===== src/rtl/ram_fifo_ctrl_pkg.sv =====
// ============================================================================
//  Module      : ram_fifo_ctrl_pkg
//  Description : Shared widths, state encodings and helper for ram_fifo_ctrl.
//                Optional feature macro: FIFO_ERR_EN (adds the ERROR state).
//  Revision    : 1.0 - initial release
// ============================================================================
`default_nettype none

package ram_fifo_ctrl_pkg;

    localparam int c_DATA_W = 10;
    localparam int c_ADDR_W = 3;
    localparam int c_CNT_W  = c_ADDR_W + 1;
    localparam int c_DEPTH  = 1 << c_ADDR_W;

    typedef enum logic [3:0] {
        ST_RESET  = 4'd0,
        ST_INIT   = 4'd1,
        ST_IDLE   = 4'd2,
        ST_ACTIVE = 4'd3
`ifdef FIFO_ERR_EN
        , ST_ERROR = 4'd4
`endif
    } state_t;

    // Simultaneous push and pop leave the occupancy unchanged.
    function automatic logic [c_CNT_W-1:0] f_count_next(
        input logic [c_CNT_W-1:0] cnt,
        input logic               inc,
        input logic               dec
    );
        logic [c_CNT_W-1:0] res;
        res = cnt;
        if (inc && !dec)
            res = cnt + 1'b1;
        else if (dec && !inc)
            res = cnt - 1'b1;
        return res;
    endfunction

endpackage

`default_nettype wire


===== src/rtl/ram_fifo_ctrl_if.sv =====
// ============================================================================
//  Module      : ram_fifo_ctrl_if
//  Description : User-side and RAM-side signals of the RAM FIFO controller.
//                Optional feature macro: FIFO_ERR_EN (adds the error flag).
//  Revision    : 1.0 - initial release
// ============================================================================
`default_nettype none

interface ram_fifo_ctrl_if;
    import ram_fifo_ctrl_pkg::*;

    logic                init;
    logic [c_ADDR_W-1:0] cfg_alm_full;
    logic [c_ADDR_W-1:0] cfg_alm_empty;
    logic                push;
    logic [c_DATA_W-1:0] data_in;
    logic                pop;
    logic [c_DATA_W-1:0] data_out;
    logic                valid_out;
    logic                full;
    logic                empty;
    logic                almost_full;
    logic                almost_empty;
    logic [c_CNT_W-1:0]  fifo_count;
    logic [3:0]          state;
    logic [c_DATA_W-1:0] data_a;
    logic [c_ADDR_W-1:0] addr_wa;
    logic                we_a;
    logic [c_ADDR_W-1:0] addr_ra;
    logic                re_a;
    logic [c_DATA_W-1:0] q_a;
`ifdef FIFO_ERR_EN
    logic                error;
`endif

    modport slave (
        input  init, cfg_alm_full, cfg_alm_empty, push, data_in, pop, q_a,
`ifdef FIFO_ERR_EN
        output error,
`endif
        output data_out, valid_out, full, empty, almost_full, almost_empty,
        output fifo_count, state, data_a, addr_wa, we_a, addr_ra, re_a
    );

    modport master (
        output init, cfg_alm_full, cfg_alm_empty, push, data_in, pop, q_a,
`ifdef FIFO_ERR_EN
        input  error,
`endif
        input  data_out, valid_out, full, empty, almost_full, almost_empty,
        input  fifo_count, state, data_a, addr_wa, we_a, addr_ra, re_a
    );

endinterface

`default_nettype wire


===== src/rtl/ram_fifo_ctrl_fifo_ptr.sv =====
// ============================================================================
//  Module      : fifo_ptr
//  Description : Wrapping address counter with increment enable, sync reset.
//  Revision    : 1.0 - initial release
// ============================================================================
`default_nettype none

module fifo_ptr #(
    parameter int WIDTH = 3
) (
    input  wire logic             clk,
    input  wire logic             rst,
    input  wire logic             i_inc,
    output logic [WIDTH-1:0]      o_ptr
);

    logic [WIDTH-1:0] r_ptr;

    // Natural overflow gives the wrap from DEPTH-1 back to 0.
    always_ff @(posedge clk) begin
        if (rst)
            r_ptr <= '0;
        else if (i_inc)
            r_ptr <= r_ptr + 1'b1;
    end

    assign o_ptr = r_ptr;

endmodule

`default_nettype wire


===== src/rtl/ram_fifo_ctrl.sv =====
// ============================================================================
//  Module      : ram_fifo_ctrl
//  Description : Runs an 8x10 dual-port RAM as a circular FIFO with
//                occupancy, full/empty and programmable almost flags.
//                Optional feature macro: FIFO_ERR_EN (sticky error + ERROR).
//  Revision    : 1.0 - initial release
// ============================================================================
`default_nettype none

module ram_fifo_ctrl
    import ram_fifo_ctrl_pkg::*;
(
    input  wire logic       clk,
    input  wire logic       reset,
    ram_fifo_ctrl_if.slave  bus
);

    state_t              r_state;
    state_t              w_state_next;
    logic [c_ADDR_W-1:0] w_wr_ptr;
    logic [c_ADDR_W-1:0] w_rd_ptr;
    logic [c_CNT_W-1:0]  r_count;
    logic [c_CNT_W-1:0]  w_count_next;
    logic [c_ADDR_W-1:0] r_thr_af;
    logic [c_ADDR_W-1:0] r_thr_ae;
    logic [c_ADDR_W-1:0] w_thr_af_next;
    logic [c_ADDR_W-1:0] w_thr_ae_next;
    logic                r_full;
    logic                r_empty;
    logic                r_alm_full;
    logic                r_alm_empty;
    logic                r_valid;
    logic                w_op_en;
    logic                w_is_full;
    logic                w_is_empty;
    logic                w_push_ok;
    logic                w_pop_ok;

    // Strobes are gated by reset so nothing reaches the RAM on the reset edge.
    assign w_op_en    = !reset && (r_state == ST_IDLE || r_state == ST_ACTIVE);
    assign w_is_full  = (r_count == c_CNT_W'(c_DEPTH));
    assign w_is_empty = (r_count == '0);
    assign w_push_ok  = w_op_en && bus.push && !w_is_full;
    assign w_pop_ok   = w_op_en && bus.pop  && !w_is_empty;

    assign w_count_next = f_count_next(r_count, w_push_ok, w_pop_ok);

`ifdef FIFO_ERR_EN
    logic w_reject;
    logic r_error;
    assign w_reject = w_op_en && ((bus.push && w_is_full) || (bus.pop && w_is_empty));
`endif

    always_comb begin
        w_thr_af_next = r_thr_af;
        w_thr_ae_next = r_thr_ae;
        if (r_state == ST_INIT) begin
            w_thr_af_next = bus.cfg_alm_full;
            w_thr_ae_next = bus.cfg_alm_empty;
        end
    end

    always_ff @(posedge clk) begin
        if (reset)
            r_state <= ST_RESET;
        else
            r_state <= w_state_next;
    end

    always_comb begin
        w_state_next = r_state;
        case (r_state)
            ST_RESET:  w_state_next = ST_INIT;
            ST_INIT:   if (!bus.init) w_state_next = ST_IDLE;
            ST_IDLE, ST_ACTIVE: begin
                w_state_next = (w_count_next == '0) ? ST_IDLE : ST_ACTIVE;
`ifdef FIFO_ERR_EN
                if (w_reject)
                    w_state_next = ST_ERROR;
`endif
            end
`ifdef FIFO_ERR_EN
            ST_ERROR:  w_state_next = ST_ERROR;
`endif
            default:   w_state_next = ST_RESET;
        endcase
    end

    // Flags hold their reset values while in RESET, then track the next count.
    always_ff @(posedge clk) begin
        if (reset) begin
            r_count     <= '0;
            r_thr_af    <= '0;
            r_thr_ae    <= '0;
            r_full      <= 1'b0;
            r_empty     <= 1'b1;
            r_alm_full  <= 1'b0;
            r_alm_empty <= 1'b1;
            r_valid     <= 1'b0;
        end else begin
            r_count  <= w_count_next;
            r_thr_af <= w_thr_af_next;
            r_thr_ae <= w_thr_ae_next;
            r_valid  <= w_pop_ok;
            if (r_state != ST_RESET) begin
                r_full      <= (w_count_next == c_CNT_W'(c_DEPTH));
                r_empty     <= (w_count_next == '0);
                r_alm_full  <= (w_count_next >= {1'b0, w_thr_af_next});
                r_alm_empty <= (w_count_next <= {1'b0, w_thr_ae_next});
            end
        end
    end

`ifdef FIFO_ERR_EN
    always_ff @(posedge clk) begin
        if (reset)
            r_error <= 1'b0;
        else if (w_reject)
            r_error <= 1'b1;
    end

    assign bus.error = r_error;
`endif

    fifo_ptr #(.WIDTH(c_ADDR_W)) u_wr_ptr (
        .clk   (clk),
        .rst   (reset),
        .i_inc (w_push_ok),
        .o_ptr (w_wr_ptr)
    );

    fifo_ptr #(.WIDTH(c_ADDR_W)) u_rd_ptr (
        .clk   (clk),
        .rst   (reset),
        .i_inc (w_pop_ok),
        .o_ptr (w_rd_ptr)
    );

    assign bus.data_a       = bus.data_in;
    assign bus.addr_wa      = w_wr_ptr;
    assign bus.we_a         = w_push_ok;
    assign bus.addr_ra      = w_rd_ptr;
    assign bus.re_a         = w_pop_ok;
    assign bus.data_out     = bus.q_a;
    assign bus.valid_out    = r_valid;
    assign bus.full         = r_full;
    assign bus.empty        = r_empty;
    assign bus.almost_full  = r_alm_full;
    assign bus.almost_empty = r_alm_empty;
    assign bus.fifo_count   = r_count;
    assign bus.state        = r_state;

endmodule

`default_nettype wire


===== src/flat_wrapper.sv =====
// flat-port wrapper written by rule: the top's interface ports become plain ports
module ram_fifo_ctrl_flat import ram_fifo_ctrl_pkg::*;
  (clk, reset, bus_init, bus_cfg_alm_full, bus_cfg_alm_empty, bus_push, bus_data_in, bus_pop, bus_q_a, bus_data_out, bus_valid_out, bus_full, bus_empty, bus_almost_full, bus_almost_empty, bus_fifo_count, bus_state, bus_data_a, bus_addr_wa, bus_we_a, bus_addr_ra, bus_re_a);
  ram_fifo_ctrl_if bus_i ();
  input  wire logic clk;
  input  wire logic reset;
  input wire logic [$bits(bus_i.init)-1:0] bus_init;
  input wire logic [$bits(bus_i.cfg_alm_full)-1:0] bus_cfg_alm_full;
  input wire logic [$bits(bus_i.cfg_alm_empty)-1:0] bus_cfg_alm_empty;
  input wire logic [$bits(bus_i.push)-1:0] bus_push;
  input wire logic [$bits(bus_i.data_in)-1:0] bus_data_in;
  input wire logic [$bits(bus_i.pop)-1:0] bus_pop;
  input wire logic [$bits(bus_i.q_a)-1:0] bus_q_a;
  output wire logic [$bits(bus_i.data_out)-1:0] bus_data_out;
  output wire logic [$bits(bus_i.valid_out)-1:0] bus_valid_out;
  output wire logic [$bits(bus_i.full)-1:0] bus_full;
  output wire logic [$bits(bus_i.empty)-1:0] bus_empty;
  output wire logic [$bits(bus_i.almost_full)-1:0] bus_almost_full;
  output wire logic [$bits(bus_i.almost_empty)-1:0] bus_almost_empty;
  output wire logic [$bits(bus_i.fifo_count)-1:0] bus_fifo_count;
  output wire logic [$bits(bus_i.state)-1:0] bus_state;
  output wire logic [$bits(bus_i.data_a)-1:0] bus_data_a;
  output wire logic [$bits(bus_i.addr_wa)-1:0] bus_addr_wa;
  output wire logic [$bits(bus_i.we_a)-1:0] bus_we_a;
  output wire logic [$bits(bus_i.addr_ra)-1:0] bus_addr_ra;
  output wire logic [$bits(bus_i.re_a)-1:0] bus_re_a;
  assign bus_i.init = bus_init;
  assign bus_i.cfg_alm_full = bus_cfg_alm_full;
  assign bus_i.cfg_alm_empty = bus_cfg_alm_empty;
  assign bus_i.push = bus_push;
  assign bus_i.data_in = bus_data_in;
  assign bus_i.pop = bus_pop;
  assign bus_i.q_a = bus_q_a;
  assign bus_data_out = bus_i.data_out;
  assign bus_valid_out = bus_i.valid_out;
  assign bus_full = bus_i.full;
  assign bus_empty = bus_i.empty;
  assign bus_almost_full = bus_i.almost_full;
  assign bus_almost_empty = bus_i.almost_empty;
  assign bus_fifo_count = bus_i.fifo_count;
  assign bus_state = bus_i.state;
  assign bus_data_a = bus_i.data_a;
  assign bus_addr_wa = bus_i.addr_wa;
  assign bus_we_a = bus_i.we_a;
  assign bus_addr_ra = bus_i.addr_ra;
  assign bus_re_a = bus_i.re_a;
  ram_fifo_ctrl u_core (.clk(clk), .reset(reset), .bus(bus_i));
endmodule

===== config.mk =====
export PLATFORM = asap7
export DESIGN_NAME = ram_fifo_ctrl_flat
export DESIGN_NICKNAME = d
export VERILOG_FILES = /design/src/rtl/ram_fifo_ctrl_pkg.sv /design/src/rtl/ram_fifo_ctrl_if.sv /design/src/rtl/ram_fifo_ctrl_fifo_ptr.sv /design/src/rtl/ram_fifo_ctrl.sv /design/src/flat_wrapper.sv
export SDC_FILE = /design/constraint.sdc
export NUM_CORES = 1
export LEC_CHECK = 0
export ABC_AREA = 1
export BUFFER_PORTS_ARGS = -buffer_cell BUFx2_ASAP7_75t_R
export CORE_ASPECT_RATIO = 0.8
export CORE_MARGIN = 2
export CORE_UTILIZATION = 45
export CORNER = WC
export DETAILED_ROUTE_END_ITERATION = 6
export PLACE_DENSITY = 0.84
export SETUP_SLACK_MARGIN = 5.0
export SYNTH_ARGS = -nofsm -noshare
export SYNTH_HDL_FRONTEND = slang
export SYNTH_SLANG_ARGS = --single-unit

===== constraint.sdc =====
# times in ps, capacitances in fF
create_clock -name clk -period 630 [get_ports clk]
set_input_delay 31.5 -clock clk [delete_from_list [all_inputs] [get_ports clk]]
set_output_delay 31.5 -clock clk [all_outputs]
set_load 0.5 [all_outputs]

* Yosys cells after proc, flatten, opt, wreduce, memory -nomap -nowiden
Index checks and enable logic that the tools add are counted.
Storage, ports and cells: input port bits 31, output and inout bits 41, bits in registers 25, logic and storage cells 48
Cells by class: eq/ne operators 6, mux-type cells 7, add/subtract/negate cells 4, order comparisons 2, reduce and logical (&&, ||, !) cells 18
Operators by type and width (count):
- $logic_not A4 Y1 | 3
- $mux W4 | 3
- $pmux W4 S3 | 1
- $eq A4 B2 Y1 const B | 2
- $eq A4 B4 Y1 const B | 2
- $logic_and A1 B1 Y1 | 7
- $add A3 B1 Y3 const B | 2
- $mux W3 | 2
- $logic_not A1 Y1 | 5
- $add A4 B1 Y4 const B | 1
- $eq A4 B1 Y1 const B | 1
- $ge A4 B3 Y1 | 1
- $le A4 B3 Y1 | 1
- $reduce_bool A4 Y1 | 1
- $sub A4 B1 Y4 const B | 1
- $ne A2 B2 Y1 const B | 1
- $reduce_or A2 Y1 | 1
- $logic_or A1 B1 Y1 | 1
- $mux W1 | 1

* Depth between registers and ports, before layout
Gate-level depths: netlist of run 1.
depth in word-level cells 12, depth in mapped cells 13, depth with buffers taken out 12

* Modules after synthesis
A second synthesis of run 1 with hierarchy kept.
Second synthesis, totals: cells, all modules 216, area total of the unflattened synthesis 25.734 µm²
By module, submodules not included:
- ram_fifo_ctrl | seq. area each 4.957 µm², area each 21.389 µm², times used 1, cells each 182
- fifo_ptr | seq. area each 0.875 µm², area each 2.172 µm², times used 2, cells each 17

* Worst setup path after synthesis of run 1
OpenSTA, ideal clock, no wires.
path type register to register, start point register u_core.r_count[1] (netlist: u_core.bus.fifo_count[1]), end point register u_core.r_full (netlist: u_core.bus.full), stages on the path, launching flop included 11, arrival time 422.1 ps, required time 600.0 ps, library setup time 30.0 ps, path buffers 0, clock period less this slack 452.0 ps, setup slack 178.0 ps, path through DFFHQNx1 AND2x4 NAND2x1 NAND2x2 NAND2x1 NAND3x1 NAND2x2 NAND2x2 NOR2x1 NAND2x1 OAI21x1
Between the ends: longest elaborated chain between the ends 8, elaborated cells on any way between the ends 15, classes of those cells add/sub (2); eq/ne (2); mux (2); reduce/logical (9)
Ends and longest elaborated chain:
- start, declared | line ram_fifo_ctrl.sv:22 | logic [c_CNT_W-1:0] r_count;
- start signal, assigned | line ram_fifo_ctrl.sv:101 | r_count <= w_count_next;
- $eq A4 B4 Y1 | line ram_fifo_ctrl.sv:41 | assign w_is_full = (r_count == c_CNT_W'(c_DEPTH));
- $logic_not A1 Y1 | line ram_fifo_ctrl.sv:43 | assign w_push_ok = w_op_en && bus.push && !w_is_full;
- $logic_and A1 B1 Y1 | line ram_fifo_ctrl.sv:43
- $logic_not A1 Y1 | line ram_fifo_ctrl_pkg.sv:36 | else if (dec && !inc)
- $logic_and A1 B1 Y1 | line ram_fifo_ctrl_pkg.sv:36
- $mux W4 | line ram_fifo_ctrl_pkg.sv:36
- $mux W4 (*) | line ram_fifo_ctrl_pkg.sv:34 | if (inc && !dec)
- $eq A4 B4 Y1 (*) | line ram_fifo_ctrl.sv:106 | r_full <= (w_count_next == c_CNT_W'(c_DEPTH));
- end signal, assigned | line ram_fifo_ctrl.sv:106
- end, declared | line ram_fifo_ctrl.sv:28 | logic r_full;
Every way passes the cells marked *; elsewhere a longest branch is shown, timed or not. A chain may end at the register's enable or synchronous reset.

* Worst setup path in the final report of run 1
start point register u_core.r_count[2] (netlist: u_core.bus.fifo_count[2]), end point register u_core.r_alm_empty (netlist: u_core.bus.almost_empty)
Between the ends: longest elaborated chain between the ends 8, elaborated cells on any way between the ends 15, classes of those cells add/sub (2); order compare (1); eq/ne (1); mux (2); reduce/logical (9)
Ends and longest elaborated chain:
- $eq A4 B4 Y1 | line ram_fifo_ctrl.sv:41
- $logic_not A1 Y1 | line ram_fifo_ctrl.sv:43
- $logic_and A1 B1 Y1 | line ram_fifo_ctrl.sv:43
- $logic_not A1 Y1 | line ram_fifo_ctrl_pkg.sv:36
- $logic_and A1 B1 Y1 | line ram_fifo_ctrl_pkg.sv:36
- $mux W4 | line ram_fifo_ctrl_pkg.sv:36
- $mux W4 (*) | line ram_fifo_ctrl_pkg.sv:34
- $le A4 B3 Y1 (*) | line ram_fifo_ctrl.sv:109 | r_alm_empty <= (w_count_next <= {1'b0, w_thr_ae_next});
- end signal, assigned | line ram_fifo_ctrl.sv:109
- end, declared | line ram_fifo_ctrl.sv:31 | logic r_alm_empty;
Marked as above.

==> results.py, run 1 <==
metrics = {
    "pwr": {
        "peakVddDrop_v": 0.000688,
        "p_sw_mw": 0.0235,
        "clock_power_share_pct": 20.8,
        "netSwitchingFraction_pct": 31.5,
        "p_per_area_nw_per_um2": 2790,
        "power_frac_comb_pct": 27.6,
        "seq_power_share_pct": 51.7,
        "p_int_mw": 0.0507,
        "leakage_nw": 329,
    },
    "sta": {
        "finalSetupTns_ps": 0,
        "fin_crit_ps": 515,
        "worstMarginPinSlew_ps": 156,
        "finalCritPeriodShare_pct": 81.8,
        "report.final.slew_viol_count": 0,
        "max_freq_mhz": 1940,
        "hold_viol_final": 0,
        "worst_clock_skew_ps": 8.07,
        "setup_viol": 0,
        "grt_setup_unrepaired": "false",
        "relSlewSlack_pct": 51.2,
    },
    "placed_design": {
        "port_buffers": 29,
        "place.gp.congestion": 0.548,
        "dpl.hpwl_um": 358,
        "placed_area_um2": 26.3,
        "dp.cells": 266,
    },
    "floorplan": {
        "io_pins": 72,
        "core_um2": 53.9,
        "dieArea_um2": 132,
        "die_y_um": 10.7,
        "rows": 24,
        "initial_utilization_pct": 46.8,
        "fp.dieW_um": 12.4,
    },
    "clocking": {
        "clock-sinks": 23,
        "htree_num_levels": 1,
        "cts-root-buf": "BUFx2",
        "cts_buffers": 3,
        "clk_pin_slew_ps": 64,
        "clock_path_buffers": 2,
        "clk_latency_ps": 73,
        "cts_resized": 0,
        "cts_tree": "built",
        "cts_setup_buffers": 0,
    },
    "synthesis": {
        "synthCells": 216,
        "syn_avg_cell_area_um2": 0.117,
        "netlist_top_cells_count": "INVx1 (30), NOR2x1 (30), BUFx2 (23), DFFHQNx1 (23), NAND2x1 (20)",
        "ys_warn_count": 1,
        "synth.largest_area_cell": "DFFHQNx1",
        "synth_async_sr_flop_share_pct": 0,
        "synth_ff_type": "DFFHQNx1",
        "ys_top_cells_by_area": "DFFHQNx1 (27%), NOR2x1 (10%), NAND2x1 (6.9%)",
        "synth_cell_types": 24,
        "netlist.area_leader.share_pct": 26.6,
        "synth-seq-cells": 23,
        "ys_seq_area_share_pct": 26.6,
        "syn_area_um2": 25.2,
    },
    "worst_setup_path": {
        "criticalPathCategory": "reg2reg",
        "cp_max_fo": 7,
        "cp.required_ps": 681,
        "worst_setup_path_start_kind": "flip-flop",
        "crit_path_end_kind": "flip-flop",
        "critical_path.slowest_cell": "DFFHQNx1",
        "cpPeakStageDelay_ps": 148,
        "crit_chain": "INVx4 -> NOR2x1 -> NAND2x1 -> NAND2x2 -> NAND2x2 -> NAND3x1 -> NAND2x2 -> INVx1 -> NAND2x1 -> AOI21x1 -> OAI21x1",
        "cpMostUsedCell": "NAND2x2",
        "arrival_ps": 567,
    },
    "detailed_routing": {
        "wl_m2_um": 166,
        "ant_nets": 0,
        "dr.pass1.iters": 4,
        "vias_per_cell": 5.82,
        "finalWirelength_um": 424,
        "wire_per_inst_um": 1.56,
        "drtIter0Drc": 34,
        "wl_m4_um": 43,
        "vias": 1584,
        "routed-wl-m3_um": 189,
        "drc": 0,
    },
    "flow_run": {
        "max-cap-violations": 0,
    },
    "global_route": {
        "grt_pass1_vias": 1541,
        "grt_pass1_wl_um": 713,
        "grt_max_degree": 20,
        "grt_usage_pct": 4.11,
        "gr-total-overflow": 0,
    },
    "finish": {
        "final-instance-count-excl-fill": 272,
        "drive_above_1_share_pct": 30.4,
        "stdcell_area_um2": 26.7,
        "syn_to_final_growth_pct": 5.84,
        "diodes": 0,
        "final_nets": 256,
    },
    "run_status": {
        "outcome": "finished, final reports clean",
    },
    "min_path": {
        "min_path_type": "in2reg",
    },
}
-- routing by layer --
| layer | GRT usage [%] | up-vias |
|---|---|---|
| M1 | - | 659 |
| M3 | 7.54 | 66 |
| M5 | 1.26 | 10 |
| M7 | 0 | - |
| M6 | 0.191 | 0 |
| M2 | 9.37 | 797 |
| M4 | 1.73 | 52 |
-- power groups by stage --
stage               Sequential (mW)  Combinational, mW  Clock, mW
finish                       0.0385             0.0205     0.0155
global route                 0.0387             0.0221     0.0168
CTS                          0.0385             0.0208     0.0159
detailed placement           0.0400             0.0206          0
global placement             0.0400             0.0204          0
floorplan                    0.0393             0.0197          0
-- cell type report --
cell class	instances	area, um^2
Tap cell	48	1.40
Tie cell	2	0.0875
Timing Repair Buffer	31	2.26
Sequential cell	23	6.71
Multi-Input combinational cell	132	14.4
Clock buffer	4	0.292
Inverter	32	1.52
Fill cell	287	27.2
-- flip-flops by register name (all words and copies together), names as in the netlist --
signal,count
u_core.u_wr_ptr.o_ptr,3
u_core.bus.almost_empty,1
u_core.bus.fifo_count,4
u_core.bus.full,1
u_core.r_thr_ae,3
u_core.bus.empty,1
u_core.bus.state,2
u_core.bus.valid_out,1
u_core.u_rd_ptr.o_ptr,3
u_core.r_thr_af,3
u_core.bus.almost_full,1
-- per-stage QoR --
step / util, % / total power [mW] / worst slack [ps] / hold slack (ps)
6_report: 49.5 / 0.0745 / 115 / 5.42
4_1_cts: 49.5 / 0.0752 / 114 / 3.90
5_1_grt: 49.5 / 0.0776 / 90.4 / 5.11
2_1_floorplan: - / 0.0590 / 178 / 49.1
3_3_place_gp: 48.7 / 0.0604 / 130 / 63.0
3_5_place_dp: 48.7 / 0.0605 / 128 / 63.0
-- final timing paths --
| kind | startpoint | endpoint | slack (ps) | cells after the start |
|---|---|---|---|---|
| max | u_core.bus.fifo_count[2] | u_core.bus.almost_empty | 115 | 11 |
| min | bus_cfg_alm_full[2] | u_core.r_thr_af[2] | 5 | 4 |
| max reg2reg | u_core.bus.fifo_count[2] | u_core.bus.almost_empty | 115 | 11 |
| min reg2reg | u_core.bus.full | u_core.bus.full | 96 | 2 |
-- critical path: cells and delay by family, from the launching register on --
kind | cells | cell delay, ps
buffers and inverters | 2 | 65
flip-flops | 1 | 148
AO/OA/AOI/OAI | 2 | 42
AND/OR/NAND/NOR | 7 | 235
-- placed cells by master (no fill, tap or decap) --
master / instances
BUFx2: 35
INVx1: 30
NOR2x1: 30
DFFHQNx1: 23
NAND2x1: 20
AO21x1: 11
OAI21x1: 11
NAND2x2: 10
NAND3x1: 8
AOI21x1: 8
NOR2x2: 7
NOR3x1: 7
OA21x2: 7
AND3x1: 5
AND2x2: 4
TIELOx1: 2
INVx6: 1
INVx4: 1
AND2x4: 1
XOR2x2: 1
AO21x2: 1
OR3x1: 1
-- what timing repair did --
item | CTS | global route
hold buffers | 2 | 0
setup endpoints to repair | 0 | 0
endpoints found under the hold margin | 2 | 0
-- logic make-up (layout without fill, tap and decap cells) --
logic type | Yosys count | after routing | share of synthesized area, %
AND/OR/NAND/NOR | 93 | 93 | 40.8
buffers and inverters | 60 | 67 | 16.0
AO/OA/AOI/OAI | 38 | 38 | 15.8
flip-flops | 23 | 23 | 26.6
other | 1 | 2 | 0.173
XOR/XNOR | 1 | 1 | 0.636
Note: power is estimated with default switching activity, not from simulation.
==> run 2, diff against run 1 <==
--- a/config.mk
+++ b/config.mk
@@ -12,7 +12,7 @@
 export CORE_UTILIZATION = 45
 export CORNER = WC
 export DETAILED_ROUTE_END_ITERATION = 6
-export PLACE_DENSITY = 0.84
+export PLACE_DENSITY = 0.87
 export SETUP_SLACK_MARGIN = 5.0
 export SYNTH_ARGS = -nofsm -noshare
 export SYNTH_HDL_FRONTEND = slang
==> constraint.sdc (replaced) <==
# times in ps, capacitances in fF
create_clock -name clk -period 471 [get_ports clk]
set_input_delay 23.55 -clock clk [delete_from_list [all_inputs] [get_ports clk]]
set_output_delay 23.55 -clock clk [all_outputs]
set_load 0.5 [all_outputs]
==> run 2 against run 1 <==
Effect of this change: register-to-register slack lost 110 ps; non-clock buffer count grew 25; die area is the same; critical path depth fell by 1; clock power rose by 75%; routed wire length up 10%; flip-flop and latch count stayed put; global-route usage increased by 0.15 points; maximum frequency is 11% higher; critical path type unchanged; largest power group unchanged.
==> results.py, run 2 (synthesis results as in run 1) <==
metrics = {
    "finish": {
        "final_nets": 281,
        "drive_above_1_share_pct": 39.8,
        "final_common_cell": "BUFx2",
        "fillers": 279,
        "final_cell_mix": "BUFx2 (58), INVx1 (30), NOR2x1 (29), DFFHQNx1 (21), NAND2x1 (19)",
        "final_util_pct": 54.0,
        "diodes": 0,
        "largest_reg_flops": 4,
        "syn_to_final_growth_pct": 15.3,
    },
    "floorplan": {
        "fp.dieW_um": 12.4,
        "core_um2": 53.9,
        "io_pins": 72,
        "dieArea_um2": 132,
        "rows": 24,
        "die_y_um": 10.7,
        "initial_utilization_pct": 46.8,
    },
    "detailed_routing": {
        "drtIter0Drc": 40,
        "vias_per_cell": 5.80,
        "top_layer": "M6",
        "wire_per_inst_um": 1.58,
        "finalWirelength_um": 468,
        "ant_nets": 0,
        "vias": 1724,
        "wl_m4_um": 48,
        "drc": 0,
        "wl_m2_um": 198,
        "dr.pass1.iters": 2,
        "routed-wl-m3_um": 199,
    },
    "sta": {
        "finalCritPeriodShare_pct": 98.6,
        "timing.hold.ws_ps": 4.56,
        "max_freq_mhz": 2150,
        "worst_clock_skew_ps": 7.52,
        "setup_viol": 0,
        "worstMarginPinSlew_ps": 129,
        "grt_setup_unrepaired": "true",
        "report.final.slew_viol_count": 0,
        "fin_crit_ps": 465,
        "relSlewSlack_pct": 59.6,
        "hold_viol_final": 0,
    },
    "worst_setup_path": {
        "cp.required_ps": 527,
        "criticalPathCategory": "reg2reg",
        "cp_max_fo": 7,
        "arrival_ps": 521,
        "worst_setup_path_start_kind": "flip-flop",
        "crit_path_end_kind": "flip-flop",
    },
    "pwr": {
        "power_frac_comb_pct": 28.1,
        "clock_power_share_pct": 24.9,
        "seq_power_share_pct": 47.0,
        "p_per_area_nw_per_um2": 3740,
        "p_int_mw": 0.0749,
        "netSwitchingFraction_pct": 30.7,
        "p_sw_mw": 0.0334,
        "leakage_nw": 377,
        "peakVddDrop_v": 0.00148,
    },
    "min_path": {
        "min_path_type": "in2reg",
    },
    "global_route": {
        "grt_pass1_wl_um": 731,
        "gr-total-overflow": 0,
        "grt_max_degree": 18,
        "grt_pass1_vias": 1572,
        "grt_usage_pct": 4.26,
    },
    "clocking": {
        "cts-root-buf": "BUFx2",
        "cts_buffers": 3,
        "clk_latency_ps": 76,
        "clock_path_buffers": 2,
        "cts_tree": "built",
        "clk_pin_slew_ps": 64,
        "clock-sinks": 23,
        "htree_num_levels": 1,
    },
    "placed_design": {
        "dpl.hpwl_um": 377,
        "place.gp.congestion": 0.531,
        "port_buffers": 29,
    },
    "flow_run": {
        "max-cap-violations": 0,
    },
    "run_status": {
        "outcome": "finished, final reports clean",
    },
}
==> run 2: layer usage <==
layer	vias to the layer above	track usage [%]
M6	0	0.239
M3	77	7.54
M1	707	-
M2	881	9.69
M5	10	1.10
M7	-	0
M4	49	2.34
==> run 2: path summary, 6_finish.rpt <==
kind,from,slack [ps],end,cells past startpoint
hold reg to reg,u_core.bus.full,96,u_core.bus.full,2
setup / recovery,u_core.bus.fifo_count[0],6,u_core.bus.full,10
setup reg to reg,u_core.bus.fifo_count[0],6,u_core.bus.full,10
hold / removal,bus_cfg_alm_full[1],5,u_core.r_thr_af[1],4
==> run 2: what timing repair did <==
action                                  CTS  global route
endpoints found under the hold margin     6             1
setup buffers                             3             9
hold buffers                              6             1
cloned                                    0             0
gates resized for setup                   3             3
pin swaps                                 5            15
endpoints found under the setup margin    5             6
==> run 2: through the flow <==
step	power [mW]	std cells	TNS (ps)	area [um^2]	setup slack, ps
after global routing	0.112	297	-50.6	29.1	-13.1
after global placement	0.0812	274	0	26.8	7.09
after floorplan	0.0788	217	0	25.3	19.0
after detailed placement	0.0814	274	0	26.8	0.783
final	0.109	297	0	29.1	6.38
after CTS	0.107	287	0	28.0	5.38
==> run 2: cell type report <==
class | count | area [um^2] | share of cell area (%)
tie cells | 2 | 0.0875 | 0.301
repair buffers | 56 | 4.10 | 14.1
multi-input cells | 132 | 14.8 | 51.0
inverters | 32 | 1.52 | 5.22
well taps | 48 | 1.40 | 4.81
flip-flops and latches | 23 | 6.74 | 23.2
clock buffers | 4 | 0.423 | 1.45
==> run 2: power groups by stage <==
| stage | registers, mW | logic [mW] | clock network [mW] |
|---|---|---|---|
| 2_1_floorplan | 0.0526 | 0.0262 | 0 |
| 3_3_place_gp | 0.0530 | 0.0282 | 0 |
| 3_5_place_dp | 0.0531 | 0.0283 | 0 |
| 4_1_cts | 0.0512 | 0.0293 | 0.0270 |
| 5_1_grt | 0.0513 | 0.0321 | 0.0284 |
| 6_report | 0.0511 | 0.0305 | 0.0271 |
==> run 2: critical path, stage by stage (launching register included) <==
cell      delay [ps]
DFFHQNx1         119
NAND2x2           50
NOR2x2            26
NOR2x2            44
NOR2x2            37
NAND2x2           34
NAND2x1           19
XOR2x2            52
NOR2x1            25
NAND2x1           18
OAI21x1           18
==> run 3, diff against run 2 <==
--- a/config.mk
+++ b/config.mk
@@ -7,12 +7,13 @@
 export LEC_CHECK = 0
 export ABC_AREA = 1
 export BUFFER_PORTS_ARGS = -buffer_cell BUFx2_ASAP7_75t_R
+export CAP_MARGIN = 0
 export CORE_ASPECT_RATIO = 0.8
 export CORE_MARGIN = 2
 export CORE_UTILIZATION = 45
 export CORNER = WC
 export DETAILED_ROUTE_END_ITERATION = 6
-export PLACE_DENSITY = 0.87
+export PLACE_DENSITY = 0.84
 export SETUP_SLACK_MARGIN = 5.0
 export SYNTH_ARGS = -nofsm -noshare
 export SYNTH_HDL_FRONTEND = slang
==> constraint.sdc (replaced) <==
# times in ps, capacitances in fF
create_clock -name clk -period 570 [get_ports clk]
set_input_delay 28.5 -clock clk [delete_from_list [all_inputs] [get_ports clk]]
set_output_delay 28.5 -clock clk [all_outputs]
set_load 0.5 [all_outputs]
==> run 3 against run 2 <==
Effect of this change: flip-flop and latch count stayed put; routed wire length shrank 5.8%; worst setup slack improved by 41 ps; clock skew down 0.91 ps; sequential power is 17% lower; via count down 7.3%; critical endpoint is now u_core.bus.almost_empty; largest cell class unchanged; largest power group unchanged.
==> results.py, run 3 (synthesis results as in run 1) <==
metrics = {
    "run_status": {
        "outcome": "finished, final reports clean",
    },
    "sta": {
        "report.final.slew_viol_count": 0,
        "worstMarginPinSlew_ps": 155,
        "setup_viol": 0,
        "finalCritPeriodShare_pct": 91.6,
        "fin_crit_ps": 522,
        "finalSetupTns_ps": 0,
        "relSlewSlack_pct": 51.7,
        "max_freq_mhz": 1910,
        "hold_viol_final": 0,
        "grt_setup_unrepaired": "false",
        "worst_clock_skew_ps": 6.60,
    },
    "detailed_routing": {
        "wire_per_inst_um": 1.60,
        "drtIter0Drc": 20,
        "drc": 0,
        "vias": 1598,
        "ant_nets": 0,
        "finalWirelength_um": 441,
        "dr.pass1.iters": 2,
        "vias_per_cell": 5.81,
    },
    "clocking": {
        "cts_tree": "built",
        "htree_num_levels": 1,
        "cts_buffers": 3,
        "ctsHoldBuffers": 3,
        "cts_resized": 0,
        "clock-sinks": 23,
        "clk_latency_ps": 73,
        "clock_path_buffers": 2,
        "clk_pin_slew_ps": 65,
        "cts-root-buf": "BUFx2",
        "cts_setup_buffers": 0,
    },
    "global_route": {
        "grt_max_degree": 14,
        "gr-total-overflow": 0,
        "grt_usage_pct": 4.14,
        "grt_pass1_wl_um": 712,
        "grt_pass1_vias": 1539,
    },
    "worst_setup_path": {
        "worst_setup_path_start_kind": "flip-flop",
        "crit_family": "simple AND/OR/NAND/NOR gates",
        "path_buf_inv": 2,
        "criticalPathCategory": "reg2reg",
        "cpMostUsedCell": "NAND2x2",
        "crit_path_end_kind": "flip-flop",
        "cp.required_ps": 623,
        "critical_path.slowest_cell": "DFFHQNx1",
        "cp_max_fo": 7,
        "reg2reg_setup_slack_ps": 48,
        "reg2reg_depth": 11,
        "arrival_ps": 576,
        "crit_chain": "INVx4 -> NOR2x1 -> NAND2x1 -> NAND2x2 -> NAND2x2 -> NAND3x1 -> NAND2x2 -> INVx1 -> NAND2x1 -> AOI21x1 -> OAI21x1",
        "reg2reg_to": "u_core.bus.almost_empty",
        "r2r_start": "u_core.bus.fifo_count[2]",
        "cpPeakStageDelay_ps": 148,
    },
    "placed_design": {
        "place.gp.congestion": 0.573,
        "port_buffers": 29,
        "dpl.hpwl_um": 374,
        "dp.cells": 268,
    },
    "floorplan": {
        "initial_utilization_pct": 46.8,
        "fp.dieW_um": 12.4,
        "core_um2": 53.9,
        "io_pins": 72,
        "rows": 24,
        "die_y_um": 10.7,
        "dieArea_um2": 132,
    },
    "pwr": {
        "peakVddDrop_v": 0.000986,
        "leakage_nw": 335,
        "p_per_area_nw_per_um2": 3240,
    },
    "finish": {
        "final_cell_mix": "BUFx2 (37), INVx1 (30), NOR2x1 (30), DFFHQNx1 (23), NAND2x1 (20)",
        "largest_reg_flops": 4,
        "final_common_cell": "BUFx2",
        "diodes": 0,
        "final-instance-count-excl-fill": 275,
        "syn_to_final_growth_pct": 7.23,
        "drive_above_1_share_pct": 31.3,
        "fillers": 291,
        "final_nets": 259,
    },
    "min_path": {
        "hp-start": "bus_cfg_alm_full[2]",
        "min_path_type": "in2reg",
        "hold-path-cell-count": 4,
        "whs_endpoint": "u_core.r_thr_af[2]",
    },
    "flow_run": {
        "max-cap-violations": 0,
    },
}
run 3: how the worst max path moves through the flow:
stage | start | endpoint | slack [ps] | cells after the start
finish | u_core.bus.fifo_count[2] | u_core.bus.almost_empty | 48 | 11
global route | u_core.bus.fifo_count[2] | u_core.bus.almost_empty | 28 | 11
CTS | u_core.bus.fifo_count[2] | u_core.bus.almost_empty | 50 | 11
detailed placement | u_core.bus.fifo_count[2] | u_core.bus.almost_empty | 66 | 11
global placement | u_core.bus.fifo_count[2] | u_core.bus.almost_empty | 76 | 11
floorplan | u_core.bus.fifo_count[1] | u_core.bus.full | 118 | 10
run 3: report_power, final:
group / internal [mW] / total (mW) / leakage, nW / switching (mW)
combinational: 0.00978 / 0.0233 / 266 / 0.0132
sequential: 0.0409 / 0.0424 / 62.0 / 0.00144
clock: 0.0100 / 0.0220 / 7.07 / 0.0120
run 3: through the flow:
step                      utilization (%)  area (um^2)  setup slack (ps)  power, mW  hold WS (ps)
final                                50.2         27.0              47.8     0.0877          1.07
after CTS                            50.2         27.0              50.1     0.0885         0.510
after global routing                 50.2         27.0              27.6     0.0907          1.35
after floorplan                         -         25.3               118     0.0652          46.1
after detailed placement             49.0         26.4              66.3     0.0672          57.0
after global placement               49.0         26.4              76.4     0.0669          57.0
run 3: layout make-up:
cell class / count / area (um^2) / share of cell area [%]
multi-input cells: 132 / 14.4 / 53.4
inverters: 32 / 1.52 / 5.61
flip-flops and latches: 23 / 6.71 / 24.8
repair buffers: 34 / 2.48 / 9.16
tie cells: 2 / 0.0875 / 0.323
clock buffers: 4 / 0.423 / 1.56
well taps: 48 / 1.40 / 5.18
run 3: routing by layer:
layer / routed length (um) / share of wire (%) / vias to the layer above / global-route usage [%]
M7: 0 / 0 / - / 0
M6: 0 / 0 / 0 / 0.191
M5: 27 / 6.1 / 8 / 1.45
M4: 55 / 12 / 55 / 1.85
M3: 194 / 44 / 89 / 7.82
M2: 162 / 37 / 781 / 8.94
M1: - / - / 665 / -
run 3: tightest hold or removal path, stage by stage:
cell and delay, ps:
BUFx2 23, INVx1 10, OA21x2 31, NOR2x1 13
